## config.mk

```make
export PLATFORM = asap7
export DESIGN_NAME = pci_master
export DESIGN_NICKNAME = d
export VERILOG_FILES = /design/src/rtl/pci_master.sv
export SDC_FILE = /design/constraint.sdc
export NUM_CORES = 1
export LEC_CHECK = 0
export ABC_AREA = 1
export BUFFER_PORTS_ARGS = -buffer_cell BUFx4_ASAP7_75t_R
export CORE_MARGIN = 1
export CORE_UTILIZATION = 54
export CORNER = BC
export CTS_BUF_LIST = BUFx8_ASAP7_75t_R BUFx16f_ASAP7_75t_R
export DETAILED_ROUTE_END_ITERATION = 6
export PLACE_DENSITY_LB_ADDON = 0.2
export SETUP_SLACK_MARGIN = 40.0
export SYNTH_ARGS = -nofsm -noshare
export SYNTH_HDL_FRONTEND = slang
export SYNTH_SLANG_ARGS = --single-unit
```

## constraint.sdc

```tcl
# times in ps, capacitances in fF
create_clock -name clk -period 280 [get_ports clk]
set_clock_uncertainty 15 [all_clocks]
set_input_delay 56 -clock clk [delete_from_list [all_inputs] [get_ports clk]]
set_output_delay 56 -clock clk [all_outputs]
set_load 3 [all_outputs]
```

## src/rtl/pci_master.sv

```systemverilog
// pci_master: single-initiator PCI burst master.
// Request/grant, one address phase, 1..MAXLEN data phases, one turnaround.
module pci_master #(
    parameter int MAXLEN    = 8,
    parameter int DEVSEL_TO = 5
) (
    input  logic        clk,
    input  logic        rst,
    input  logic        start,
    input  logic [3:0]  cmd,
    input  logic [31:0] addr,
    input  logic [3:0]  len,
    input  logic [31:0] wr_data,
    output logic        wr_pop,
    output logic [31:0] rd_data,
    output logic        rd_valid,
    output logic        busy,
    output logic        done,
    output logic        abort,
    output logic [3:0]  xfer_cnt,
    output logic        req_n,
    input  logic        gnt_n,
    input  logic        frame_n_in,
    input  logic        irdy_n_in,
    input  logic        trdy_n,
    input  logic        devsel_n,
    input  logic        stop_n,
    output logic        frame_n,
    output logic        irdy_n,
    output logic        frame_oe,
    output logic        irdy_oe,
    output logic [31:0] ad_out,
    output logic        ad_oe,
    input  logic [31:0] ad_in,
    output logic [3:0]  cbe_n
);
    localparam int DW = $clog2(DEVSEL_TO + 1);

    typedef enum logic [2:0] {
        S_IDLE,
        S_REQ,
        S_ADDR,
        S_DATA,
        S_TURN
    } state_t;

    state_t      r_state;
    logic        r_write;
    logic [3:0]  r_cmd;
    logic [31:0] r_addr;
    logic [3:0]  r_rem;
    logic [3:0]  r_cnt;
    logic [DW-1:0] r_dcnt;
    logic        r_devsel;
    logic        r_term;
    logic        r_abort;
    logic        r_busy;
    logic        r_done;
    logic        r_req_n;
    logic        r_frame_n;
    logic        r_irdy_n;
    logic        r_frame_oe;
    logic        r_irdy_oe;
    logic        r_ad_oe;
    logic [31:0] r_ad;
    logic [3:0]  r_cbe_n;
    logic [31:0] r_rd_data;
    logic        r_rd_valid;

    logic [3:0]  w_len;
    logic        w_dev;
    logic        w_xfer;

    always_comb begin
        w_len = len;
        if (len == 4'd0)
            w_len = 4'd1;
        else if (len > 4'(MAXLEN))
            w_len = 4'(MAXLEN);
    end

    // DEVSEL# stays claimed once seen, so later phases need not re-check it
    assign w_dev  = r_devsel | ~devsel_n;
    assign w_xfer = (r_state == S_DATA) & ~r_irdy_n & ~trdy_n
                  & w_dev & ~r_term;

    assign wr_pop   = w_xfer & r_write;
    assign ad_out   = (r_state == S_DATA && r_write) ? wr_data : r_ad;
    assign rd_data  = r_rd_data;
    assign rd_valid = r_rd_valid;
    assign busy     = r_busy;
    assign done     = r_done;
    assign abort    = r_abort;
    assign xfer_cnt = r_cnt;
    assign req_n    = r_req_n;
    assign frame_n  = r_frame_n;
    assign irdy_n   = r_irdy_n;
    assign frame_oe = r_frame_oe;
    assign irdy_oe  = r_irdy_oe;
    assign ad_oe    = r_ad_oe;
    assign cbe_n    = r_cbe_n;

    always_ff @(posedge clk or negedge rst) begin
        if (!rst) begin
            r_state    <= S_IDLE;
            r_write    <= 1'b0;
            r_cmd      <= 4'd0;
            r_addr     <= 32'd0;
            r_rem      <= 4'd0;
            r_cnt      <= 4'd0;
            r_dcnt     <= '0;
            r_devsel   <= 1'b0;
            r_term     <= 1'b0;
            r_abort    <= 1'b0;
            r_busy     <= 1'b0;
            r_done     <= 1'b0;
            r_req_n    <= 1'b1;
            r_frame_n  <= 1'b1;
            r_irdy_n   <= 1'b1;
            r_frame_oe <= 1'b0;
            r_irdy_oe  <= 1'b0;
            r_ad_oe    <= 1'b0;
            r_ad       <= 32'd0;
            r_cbe_n    <= 4'hF;
            r_rd_data  <= 32'd0;
            r_rd_valid <= 1'b0;
        end else begin
            r_rd_valid <= 1'b0;
            r_done     <= 1'b0;
            unique case (r_state)
                S_IDLE: begin
                    if (start) begin
                        r_state <= S_REQ;
                        r_busy  <= 1'b1;
                        r_req_n <= 1'b0;
                        r_write <= cmd[0];
                        r_cmd   <= cmd;
                        r_addr  <= addr;
                        r_rem   <= w_len;
                        r_cnt   <= 4'd0;
                        r_abort <= 1'b0;
                    end
                end
                S_REQ: begin
                    if (!gnt_n && frame_n_in && irdy_n_in) begin
                        r_state    <= S_ADDR;
                        r_req_n    <= 1'b1;
                        r_frame_n  <= 1'b0;
                        r_frame_oe <= 1'b1;
                        r_ad_oe    <= 1'b1;
                        r_ad       <= r_addr;
                        r_cbe_n    <= r_cmd;
                    end
                end
                S_ADDR: begin
                    r_state   <= S_DATA;
                    r_frame_n <= (r_rem == 4'd1);
                    r_irdy_n  <= 1'b0;
                    r_irdy_oe <= 1'b1;
                    r_ad_oe   <= r_write;
                    r_ad      <= 32'd0;
                    r_cbe_n   <= 4'd0;
                    r_term    <= 1'b0;
                    r_devsel  <= 1'b0;
                    r_dcnt    <= '0;
                end
                S_DATA: begin
                    if (!devsel_n)
                        r_devsel <= 1'b1;
                    if (!w_dev)
                        r_dcnt <= r_dcnt + 1'b1;
                    if (r_term) begin
                        r_state   <= S_TURN;
                        r_frame_n <= 1'b1;
                        r_irdy_n  <= 1'b1;
                    end else if (w_xfer) begin
                        r_cnt <= r_cnt + 4'd1;
                        r_rem <= r_rem - 4'd1;
                        if (!r_write) begin
                            r_rd_data  <= ad_in;
                            r_rd_valid <= 1'b1;
                        end
                        if (r_rem == 4'd1 || !stop_n) begin
                            r_state   <= S_TURN;
                            r_frame_n <= 1'b1;
                            r_irdy_n  <= 1'b1;
                        end else begin
                            r_frame_n <= (r_rem == 4'd2);
                        end
                    end else if (!stop_n && w_dev) begin
                        // disconnect without data: drop FRAME#, keep IRDY# one cycle
                        r_term    <= 1'b1;
                        r_frame_n <= 1'b1;
                    end else if (!w_dev && r_dcnt == DW'(DEVSEL_TO - 1)) begin
                        r_term    <= 1'b1;
                        r_abort   <= 1'b1;
                        r_frame_n <= 1'b1;
                    end
                end
                S_TURN: begin
                    r_state    <= S_IDLE;
                    r_frame_oe <= 1'b0;
                    r_irdy_oe  <= 1'b0;
                    r_ad_oe    <= 1'b0;
                    r_cbe_n    <= 4'hF;
                    r_done     <= 1'b1;
                    r_busy     <= 1'b0;
                end
                default: r_state <= S_IDLE;
            endcase
        end
    end
endmodule

```

==> results.ini, run 1 <==
[critical_path]
crit_path_start = r_state[2]
worst-path-stages = 9
end_kind = output port
r2r_start = r_state[2]
worstSetupStartpointType = flop
cp.required_ps = 209
critPathMaxFanout = 6
r2r_cells = 10
cpMostUsedCell = NOR2x2
slowest_delay_ps = 48
reg2reg_slack_ps = 33
cp.arrival_ps = 231
crit_family = buffers and inverters
slowest_stage = DFFASRHQNx1
critPathKind = flop to output port
path_cells = INVx3 > NOR2x2 > NAND2x2 > NOR2x2 > BUFx6f > BUFx12f > NOR2x1 > AO21x2 > BUFx4
r2r_end = rd_data[9]
cp_num_buf_inv = 4

[power]
p_per_area_nw_per_um2 = 31600
power_leakage_nw = 77.9
ir_worst_vdd_mv = 8.80

[timing]
setup_ws_ps = -22.5
hold_viol = 0
period_minus_slack_ps = 302
relSlewSlack = 0.589
slew_violations = 0
fmaxAchievable_mhz = 3310
min_period_over_period = 1.08
tightest_slew_ps = 132
setup_viol = 33
rsz0062_at_grt = yes

[floorplanning]
start_util = 0.547
die_x_um = 15.1
rows = 48
die_area_sq_um = 227
num_io_pins = 196
fp.dieH_um = 15.1
core_area_sq_um = 169

[logic_synthesis]
synthArstFlopShare = 1.00
ys.flop_type = DFFASRHQNx1
synthCells = 597
synth_area_per_cell_sq_um = 0.154
synth_seq_cells = 130
synth_area_sq_um = 92.2
ys_seq_area_frac = 0.534
synth_cell_type_count = 30
ys.warnings.count = 1

[cells_and_area]
mostFrequentLayoutCells = 176 x BUFx4, 130 x DFFASRHQNx1, 130 x TIEHIx1
nNetsFinal = 1094
fillers = 749
syn_to_final_growth_pct = 45.7
final_common_cell = BUFx4
final_cells = 1090
drive_above_1_share = 0.414
antennaDiodeCount = 0

[status]
status = finished, violations left
violations = negative setup slack

[detailed_routing]
routed_wl_um = 2140
drc = 0
first_iter_violations = 201
dr.pass1.iters = 4
wl_per_cell_um = 1.96
antenna_left = 0
vias = 6923
post_drt_via_cell_ratio = 6.35

[placed_design]
numPortBuffers = 195
finalWeightedCongestion = 0.587
dp_slack_ps = 29.6
dp_cells = 1007
place_hpwl_um = 1490

[global_routing]
grt_pass1_vias = 6717
grt.overflow.total = 0
grtUsageTotal = 0.114
grt_pass1_wl_um = 3300
grt_max_degree = 52

[flow_run]
drv_cap = 0

[hold_path]
min_path_type = input pin to flop
hp-start = addr[23]
hold_depth = 2
hold_path_end = r_addr[23]

[clocking]
ctsHtreeMaxLevel = 4
cts_tree = built
cts_sinks = 130
cts_buffers = 17
clkTransAtPathRegs_ps = 9
worstSkewPairLatency_ps = 58
cts_root_buffer = BUFx8
clock_path_buffers = 2

-- worst max path at each step --
| stage | end |
|---|---|
| final | ad_out[18] |
| after global routing | ad_out[14] |
| after CTS | ad_out[31] |
| after detailed placement | wr_pop |
| after global placement | wr_pop |
| after floorplan | ad_out[23] |
-- per-stage QoR --
step | instance area, sq um | setup TNS (ps) | util | hold WS (ps) | power [mW]
final | 134 | -596 | 0.797 | 3.08 | 4.25
after global routing | 134 | -838 | 0.797 | 0.749 | 4.37
after CTS | 130 | -507 | 0.772 | 0.0644 | 4.18
after detailed placement | 120 | 0 | 0.709 | 24.1 | 3.10
after global placement | 120 | 0 | 0.709 | 23.9 | 3.06
after floorplan | 98.5 | 0 | - | 15.2 | 2.63
-- state kept, by name, indices dropped and copies added (netlist names), 3 cells and up --
name      flops
r_cmd         4
r_ad         32
r_rem         4
r_addr       32
r_dcnt        3
xfer_cnt      4
r_state       3
cbe_n         4
rd_data      32
-- per-layer routing --
metal | vias to the layer above | global-route usage | wire, um
M5 | 0 | 0.0446 | 121
M6 | 0 | 0 | 0
M2 | 3706 | 0.238 | 662
M3 | 507 | 0.240 | 1130
M1 | 2565 | - | -
M7 | - | 0 | 0
M4 | 145 | 0.0358 | 220
-- Yosys cell counts (2+ instances only) --
cell type | number | area share
DFFASRHQNx1 | 130 | 0.53
BUFx12f | 3 | 0.0085
AO21x1 | 82 | 0.078
AND2x2 | 10 | 0.0095
BUFx3 | 6 | 0.0057
NAND2x2 | 3 | 0.0047
AOI21x1 | 15 | 0.019
BUFx6f | 8 | 0.013
INVx2 | 4 | 0.0025
OAI21x1 | 13 | 0.016
XNOR2x2 | 3 | 0.0052
NAND3x1 | 2 | 0.0035
NOR2x2 | 3 | 0.0047
BUFx2 | 12 | 0.0095
OA21x2 | 37 | 0.041
OA22x2 | 2 | 0.0032
OAI22x1 | 32 | 0.051
NAND2x1 | 60 | 0.057
NOR2x1 | 83 | 0.079
INVx1 | 71 | 0.034
AND3x1 | 9 | 0.0085
-- cell type report --
type                            count  area, sq um  share of cell area
Timing Repair Buffer              264         28.7               0.214
Inverter                           77         3.50              0.0260
Multi-Input combinational cell    361         37.7               0.281
Clock buffer                       19         5.66              0.0421
Tie cell                          130         5.69              0.0423
Clock inverter                     13         1.04             0.00770
Sequential cell                   130         49.3               0.367
Tap cell                           96         2.80              0.0208
-- where the power goes --
part | internal [mW] | total [mW] | leakage [nW] | switching, mW
Clock | 0.598 | 0.942 | 6.41 | 0.344
Combinational | 1.03 | 2.00 | 56.7 | 0.974
Sequential | 1.05 | 1.31 | 14.8 | 0.260
-- kinds of logic (layout without fill, tap and decap cells) --
group	Yosys count	count (layout)	share of synthesized area
compound gates	183	183	0.211
simple gates	173	174	0.173
flops	130	130	0.534
buf+inv	106	373	0.0743
xor+xnor	4	4	0.00696
other cells	1	130	0.000474
-- what timing repair did --
item,4_1_cts,5_1_grt
setup buffers,12,5
setup endpoints to repair,37,96
gates cloned,7,8
hold endpoints to repair,8,18
resized for setup,59,51
pin swaps,3,3
hold buffers,1,18
Note: power is estimated with default switching activity, not from simulation.
==> run 2, diff against run 1 <==
==> constraint.sdc (replaced) <==
# times in ps, capacitances in fF
create_clock -name clk -period 280 [get_ports clk]
set_clock_uncertainty 15 [all_clocks]
set_input_delay 14 -clock clk [delete_from_list [all_inputs] [get_ports clk]]
set_output_delay 14 -clock clk [all_outputs]
set_load 3 [all_outputs]
==> run 2 against run 1 <==
The run now ends clean. Hold slack worse by 2.3 ps. Flip-flop and latch count stayed put. Sequential power about the same. Utilization is 9.4 points higher. Critical path type is now flop to flop. Largest power group unchanged.
==> results.ini, run 2 (synthesized netlist as in run 1, its figures left out) <==
[cells_and_area]
antennaDiodeCount = 0
nNetsFinal = 1360
syn_to_final_growth_pct = 62.9
mostFrequentLayoutCells = 306 x BUFx2, 194 x BUFx4, 130 x DFFASRHQNx1, 130 x TIEHIx1, 82 x AO21x1
final_common_cell = BUFx2
drive_above_1_share = 0.503

[floorplanning]
start_util = 0.547
num_io_pins = 196
rows = 48
fp.dieH_um = 15.1
core_area_sq_um = 169
die_area_sq_um = 227
die_x_um = 15.1

[critical_path]
crit_family = simple AND/OR/NAND/NOR gates
critPathMaxFanout = 71
end_kind = flop
cp.required_ps = 305
r2r_start = r_state[1]
reg2reg_slack_ps = 5
worstSetupStartpointType = flop
slowest_stage = DFFASRHQNx1
r2r_cells = 7
slowest_delay_ps = 49
path_cells = BUFx3 > AND3x1 > NAND2x1 > INVx2 > BUFx10 > NOR2x1 > AO21x1
critPathKind = flop to flop
cp_num_buf_inv = 3
cp.arrival_ps = 301
r2r_end = r_addr[6]

[timing]
relSlewSlack = 0.420
hold_viol = 0
tightest_slew_ps = 186
period_minus_slack_ps = 275
tns_ps = 0
hold_ws_ps = 0.742
rsz0062_at_grt = yes
setup_viol = 0
slew_violations = 0
fmaxAchievable_mhz = 3630
min_period_over_period = 0.983

[detailed_routing]
drc = 0
wl_per_cell_um = 2.03
routed_wl_um = 2750
vias = 8471
antenna_left = 0
dr.pass1.iters = 4
first_iter_violations = 270
post_drt_via_cell_ratio = 6.25

[placed_design]
numPortBuffers = 195
finalWeightedCongestion = 0.564
place_hpwl_um = 1430

[flow_run]
drv_cap = 0

[clocking]
worstSkewPairLatency_ps = 59
clkTransAtPathRegs_ps = 10
cts_sinks = 130
cts_buffers = 17
cts_tree = built
clock_path_buffers = 2
ctsHtreeMaxLevel = 4
cts_root_buffer = BUFx8

[hold_path]
hold_path_end = r_term
hp-start = devsel_n
hold_depth = 4
min_path_type = input pin to flop

[power]
p_per_area_nw_per_um2 = 28400
p_switching_mw = 1.60
p_int_mw = 2.67
sequentialPowerShare = 0.309
pwr-share-clk = 0.217
p_comb_frac = 0.474
switching_share = 0.375
ir_worst_vdd_mv = 9.21
power_leakage_nw = 83.1

[global_routing]
grt.overflow.total = 0
grt_max_degree = 72
grt_pass1_vias = 7567
grt_pass1_wl_um = 3610
grtUsageTotal = 0.123

[status]
status = complete, no violations

## run 2: what timing repair did
item,4_1_cts,5_1_grt
gates resized for setup,5,21
setup buffers,9,7
cloned,0,3
pin swaps,3,3
hold buffers,209,97
endpoints found under the setup margin,60,97
hold endpoints to repair,131,64
## run 2: power groups by stage
stage / Clock, mW / Sequential (mW) / Combinational [mW]
6_report: 0.927 / 1.32 / 2.02
3_5_place_dp: 0 / 1.32 / 1.73
5_1_grt: 0.954 / 1.33 / 2.09
4_1_cts: 0.924 / 1.30 / 1.88
2_1_floorplan: 0 / 1.28 / 1.33
3_3_place_gp: 0 / 1.31 / 1.71
## run 2: worst max path at each step
| stage | cells past startpoint | start | to |
|---|---|---|---|
| 2_1_floorplan | 8 | r_state[2] | rd_data[23] |
| 3_3_place_gp | 8 | r_state[2] | ad_out[29] |
| 3_5_place_dp | 8 | r_state[2] | ad_out[6] |
| 4_1_cts | 8 | r_state[2] | ad_out[0] |
| 5_1_grt | 7 | r_state[1] | r_addr[6] |
| 6_report | 7 | r_state[1] | r_addr[6] |
## run 2: routing by layer
metal,wire (um),GRT usage
M7,0,0
M6,0,0
M5,155,0.0422
M4,296,0.0353
M3,1530,0.274
M2,763,0.246
## run 2: per-stage QoR
stage	total power, mW	area [sq um]	worst slack, ps	utilization	instances
after floorplan	2.61	97.8	62.3	-	726
after global placement	3.02	118	28.4	0.702	999
after detailed placement	3.05	118	22.7	0.702	999
after CTS	4.11	141	21.0	0.837	1248
after global routing	4.38	150	5.16	0.890	1355
final	4.27	150	4.63	0.890	1355
## run 2: worst reg2reg max path: cells and delay by family (launching register included)
| kind | cells | stage delay [ps] |
|---|---|---|
| compound gates | 1 | 17 |
| simple gates | 3 | 127 |
| flops | 1 | 49 |
| buf+inv | 3 | 54 |
## run 2: layout make-up
type / instances / area [sq um]
fill: 556 / 18.5
clock buffer: 19 / 5.66
inverter: 77 / 3.50
tap: 96 / 2.80
tie: 130 / 5.69
multi-input combinational: 360 / 36.5
timing repair buffer: 531 / 46.0
clock inverter: 12 / 0.816
sequential: 130 / 49.3
==> run 3, diff against run 2 <==
--- a/config.mk
+++ b/config.mk
@@ -5,8 +5,8 @@
 export SDC_FILE = /design/constraint.sdc
 export NUM_CORES = 1
 export LEC_CHECK = 0
-export ABC_AREA = 1
 export BUFFER_PORTS_ARGS = -buffer_cell BUFx4_ASAP7_75t_R
+export CORE_ASPECT_RATIO = 0.75
 export CORE_MARGIN = 1
 export CORE_UTILIZATION = 54
 export CORNER = BC
==> run 3 against run 2 <==
Die area shrank 2.5%. Flip-flop and latch count is the same. Sequential share of layout area grew 0.70 points. Critical path depth is the same. Largest cell class unchanged. Utilization grew 3.0 points. Register-to-register slack gained 34 ps. Synthesized area shrank 3.1%. Design area shrank 2.1%. Count of clock-buffer cells in the layout is the same. Clock power grew 1%.
==> results.ini, run 3 <==
[critical_path]
slowest_stage = DFFASRHQNx1
crit_end = ad_out[28]
slowest_delay_ps = 45
cp.required_ps = 251
reg2reg_slack_ps = 39
r2r_start = r_devsel
critPathKind = flop to output port
crit_family = simple AND/OR/NAND/NOR gates
cp_num_buf_inv = 3
worst-path-stages = 7
r2r_end = rd_data[6]
worstSetupStartpointType = flop
r2r_cells = 6
path_cells = INVx2 > OR3x2 > NOR2x2 > BUFx3 > NOR2x1 > AO21x1 > BUFx4
cp.arrival_ps = 239
end_kind = output port
critPathMaxFanout = 5
crit_path_start = r_state[2]

[global_routing]
grtUsagem4 = 0.0457
grt_busiest_layer = M2
grt.overflow.total = 0
grt_pass1_wl_um = 3910
grtUsageTotal = 0.136
use_m2 = 0.295
grt_pass1_vias = 7678
grt_max_degree = 65
grtUsagem3 = 0.287

[detailed_routing]
drc = 0
first_iter_violations = 243
antenna_left = 0
routed_wl_um = 3120
wl_per_cell_um = 2.38
dr.pass1.iters = 4
post_drt_via_cell_ratio = 6.92
vias = 9068

[timing]
hold_viol = 0
slew_violations = 0
setup_viol = 0
rsz0062_at_grt = yes
tns_ps = 0
min_period_over_period = 0.958
fmaxAchievable_mhz = 3730
tightest_slew_ps = 235
period_minus_slack_ps = 268
relSlewSlack = 0.265

[cells_and_area]
syn_to_final_growth_pct = 64.6
mostFrequentLayoutCells = 302 x BUFx2, 175 x BUFx4, 130 x DFFASRHQNx1, 130 x TIEHIx1, 108 x AO21x1
antennaDiodeCount = 0
utilization = 0.920
nNetsFinal = 1332
final_common_cell = BUFx2
drive_above_1_share = 0.495

[power]
sequentialPowerShare = 0.319
p_comb_frac = 0.467
power_leakage_nw = 80.0
pwr-share-clk = 0.214
p_switching_mw = 1.60
ir_worst_vdd_mv = 14.2
p_int_mw = 2.77
p_per_area_nw_per_um2 = 29800
switching_share = 0.367

[floorplanning]
core_area_sq_um = 160
rows = 40
fp.dieH_um = 13.1
die_x_um = 16.9
die_area_sq_um = 221
start_util = 0.559
num_io_pins = 196

[hold_path]
min_path_type = input pin to flop
hold_depth = 5

[logic_synthesis]
ys.flop_type = DFFASRHQNx1
yosysMostFrequentCell = DFFASRHQNx1
synthCells = 578
synthArstFlopShare = 1.00
synth_seq_cells = 130
synth_top_area_share = 0.552
ys.warnings.count = 1
ys_top_cells_by_area = DFFASRHQNx1 55%, NOR2x1 11%, AO21x1 11%, OAI22x1 5.4%, INVx1 3.3%
synth_area_per_cell_sq_um = 0.155
synth_cell_type_count = 32
synth_area_sq_um = 89.3
netlist_top_cells_count = 130 x DFFASRHQNx1, 110 x NOR2x1, 108 x AO21x1, 68 x INVx1, 33 x OAI22x1
ys_seq_area_frac = 0.552
synth.largest_area_cell = DFFASRHQNx1

[clocking]
clock_path_buffers = 2
cts_buffers = 17
ctsHtreeMaxLevel = 4
cts_sinks = 130
cts_root_buffer = BUFx8
worstSkewPairLatency_ps = 58
clkTransAtPathRegs_ps = 10
cts_tree = built

[status]
status = complete, no violations

[placed_design]
place_hpwl_um = 1500
numPortBuffers = 195
finalWeightedCongestion = 0.560

[flow_run]
drv_cap = 0

==> run 3: cell count changes in the layout (fill, tap and decap cells not counted), sizes merged, moves of 5 or more <==
cell,previous run,this run
AND2,10,5
BUF,550,545
AO32,0,10
NOR2,86,111
NAND2,63,9
INV,89,81
OAI21,13,6
OA21,37,13
OR3,0,11
AOI21,15,1
AO21,82,108
OA211,0,5
==> run 3: final cells by class <==
class,instances,area [sq um]
flip-flops and latches,130,49.3
repair buffers,526,45.4
multi-input cells,345,34.8
fillers,425,12.7
tie cells,130,5.69
clock buffers,19,5.66
inverters,69,3.05
well taps,80,2.33
clock inverters,12,0.802
==> run 3: cell families after synthesis <==
family | after synthesis | share of synthesized area
other cells | 1 | 0.000490
simple gates | 158 | 0.158
compound gates | 183 | 0.215
xor+xnor | 2 | 0.00359
flops | 130 | 0.552
buf+inv | 104 | 0.0712
==> run 3: repair_timing <==
| item | in CTS | in global routing |
|---|---|---|
| hold buffers | 203 | 96 |
| setup endpoints to repair | 52 | 50 |
| gates resized for setup | 36 | 11 |
| gates cloned | 6 | 1 |
| endpoints found under the hold margin | 154 | 64 |
| setup buffers | 5 | 1 |
| pin swaps | 1 | 4 |
==> run 3: per-stage QoR <==
stage | power, mW | instances | hold slack, ps | cell area (sq um) | setup WS [ps]
floorplan | 2.53 | 707 | -26.8 | 95.0 | 70.4
global placement | 3.02 | 968 | 13.5 | 116 | 41.5
detailed placement | 3.05 | 968 | 13.6 | 116 | 38.4
CTS | 4.21 | 1213 | -16.6 | 139 | 17.0
global route | 4.46 | 1311 | 0.827 | 147 | 8.52
finish | 4.38 | 1311 | 2.81 | 147 | 11.7
==> run 3: how the worst min path moves through the flow <==
stage	start	endpoint	slack (ps)
2_1_floorplan	rst	cbe_n[0]	-27
3_3_place_gp	devsel_n	r_devsel	14
3_5_place_dp	devsel_n	r_devsel	14
4_1_cts	ad_in[27]	rd_data[27]	-17
5_1_grt	addr[28]	r_addr[28]	0.8
6_report	addr[28]	r_addr[28]	3
==> run 3: power by group through the flow <==
stage | logic (mW) | registers (mW) | clock network, mW
after CTS | 1.92 | 1.37 | 0.925
final | 2.04 | 1.40 | 0.938
after global placement | 1.65 | 1.38 | 0
after detailed placement | 1.67 | 1.38 | 0
after floorplan | 1.19 | 1.34 | 0
after global routing | 2.10 | 1.41 | 0.958
==> run 3: layer usage <==
metal,wire [um],vias up
M3,1650,1098
M1,-,3083
M4,476,175
M2,824,4710
M6,0,0
M7,0,-
M5,165,2
==> run 3: worst register-to-register path: cells and delay by family, from the launching register on <==
family / cells / stage delay, ps
AND/OR/NAND/NOR: 4 / 114
flip-flops: 1 / 55
buffers and inverters: 1 / 30
AO/OA/AOI/OAI: 1 / 20
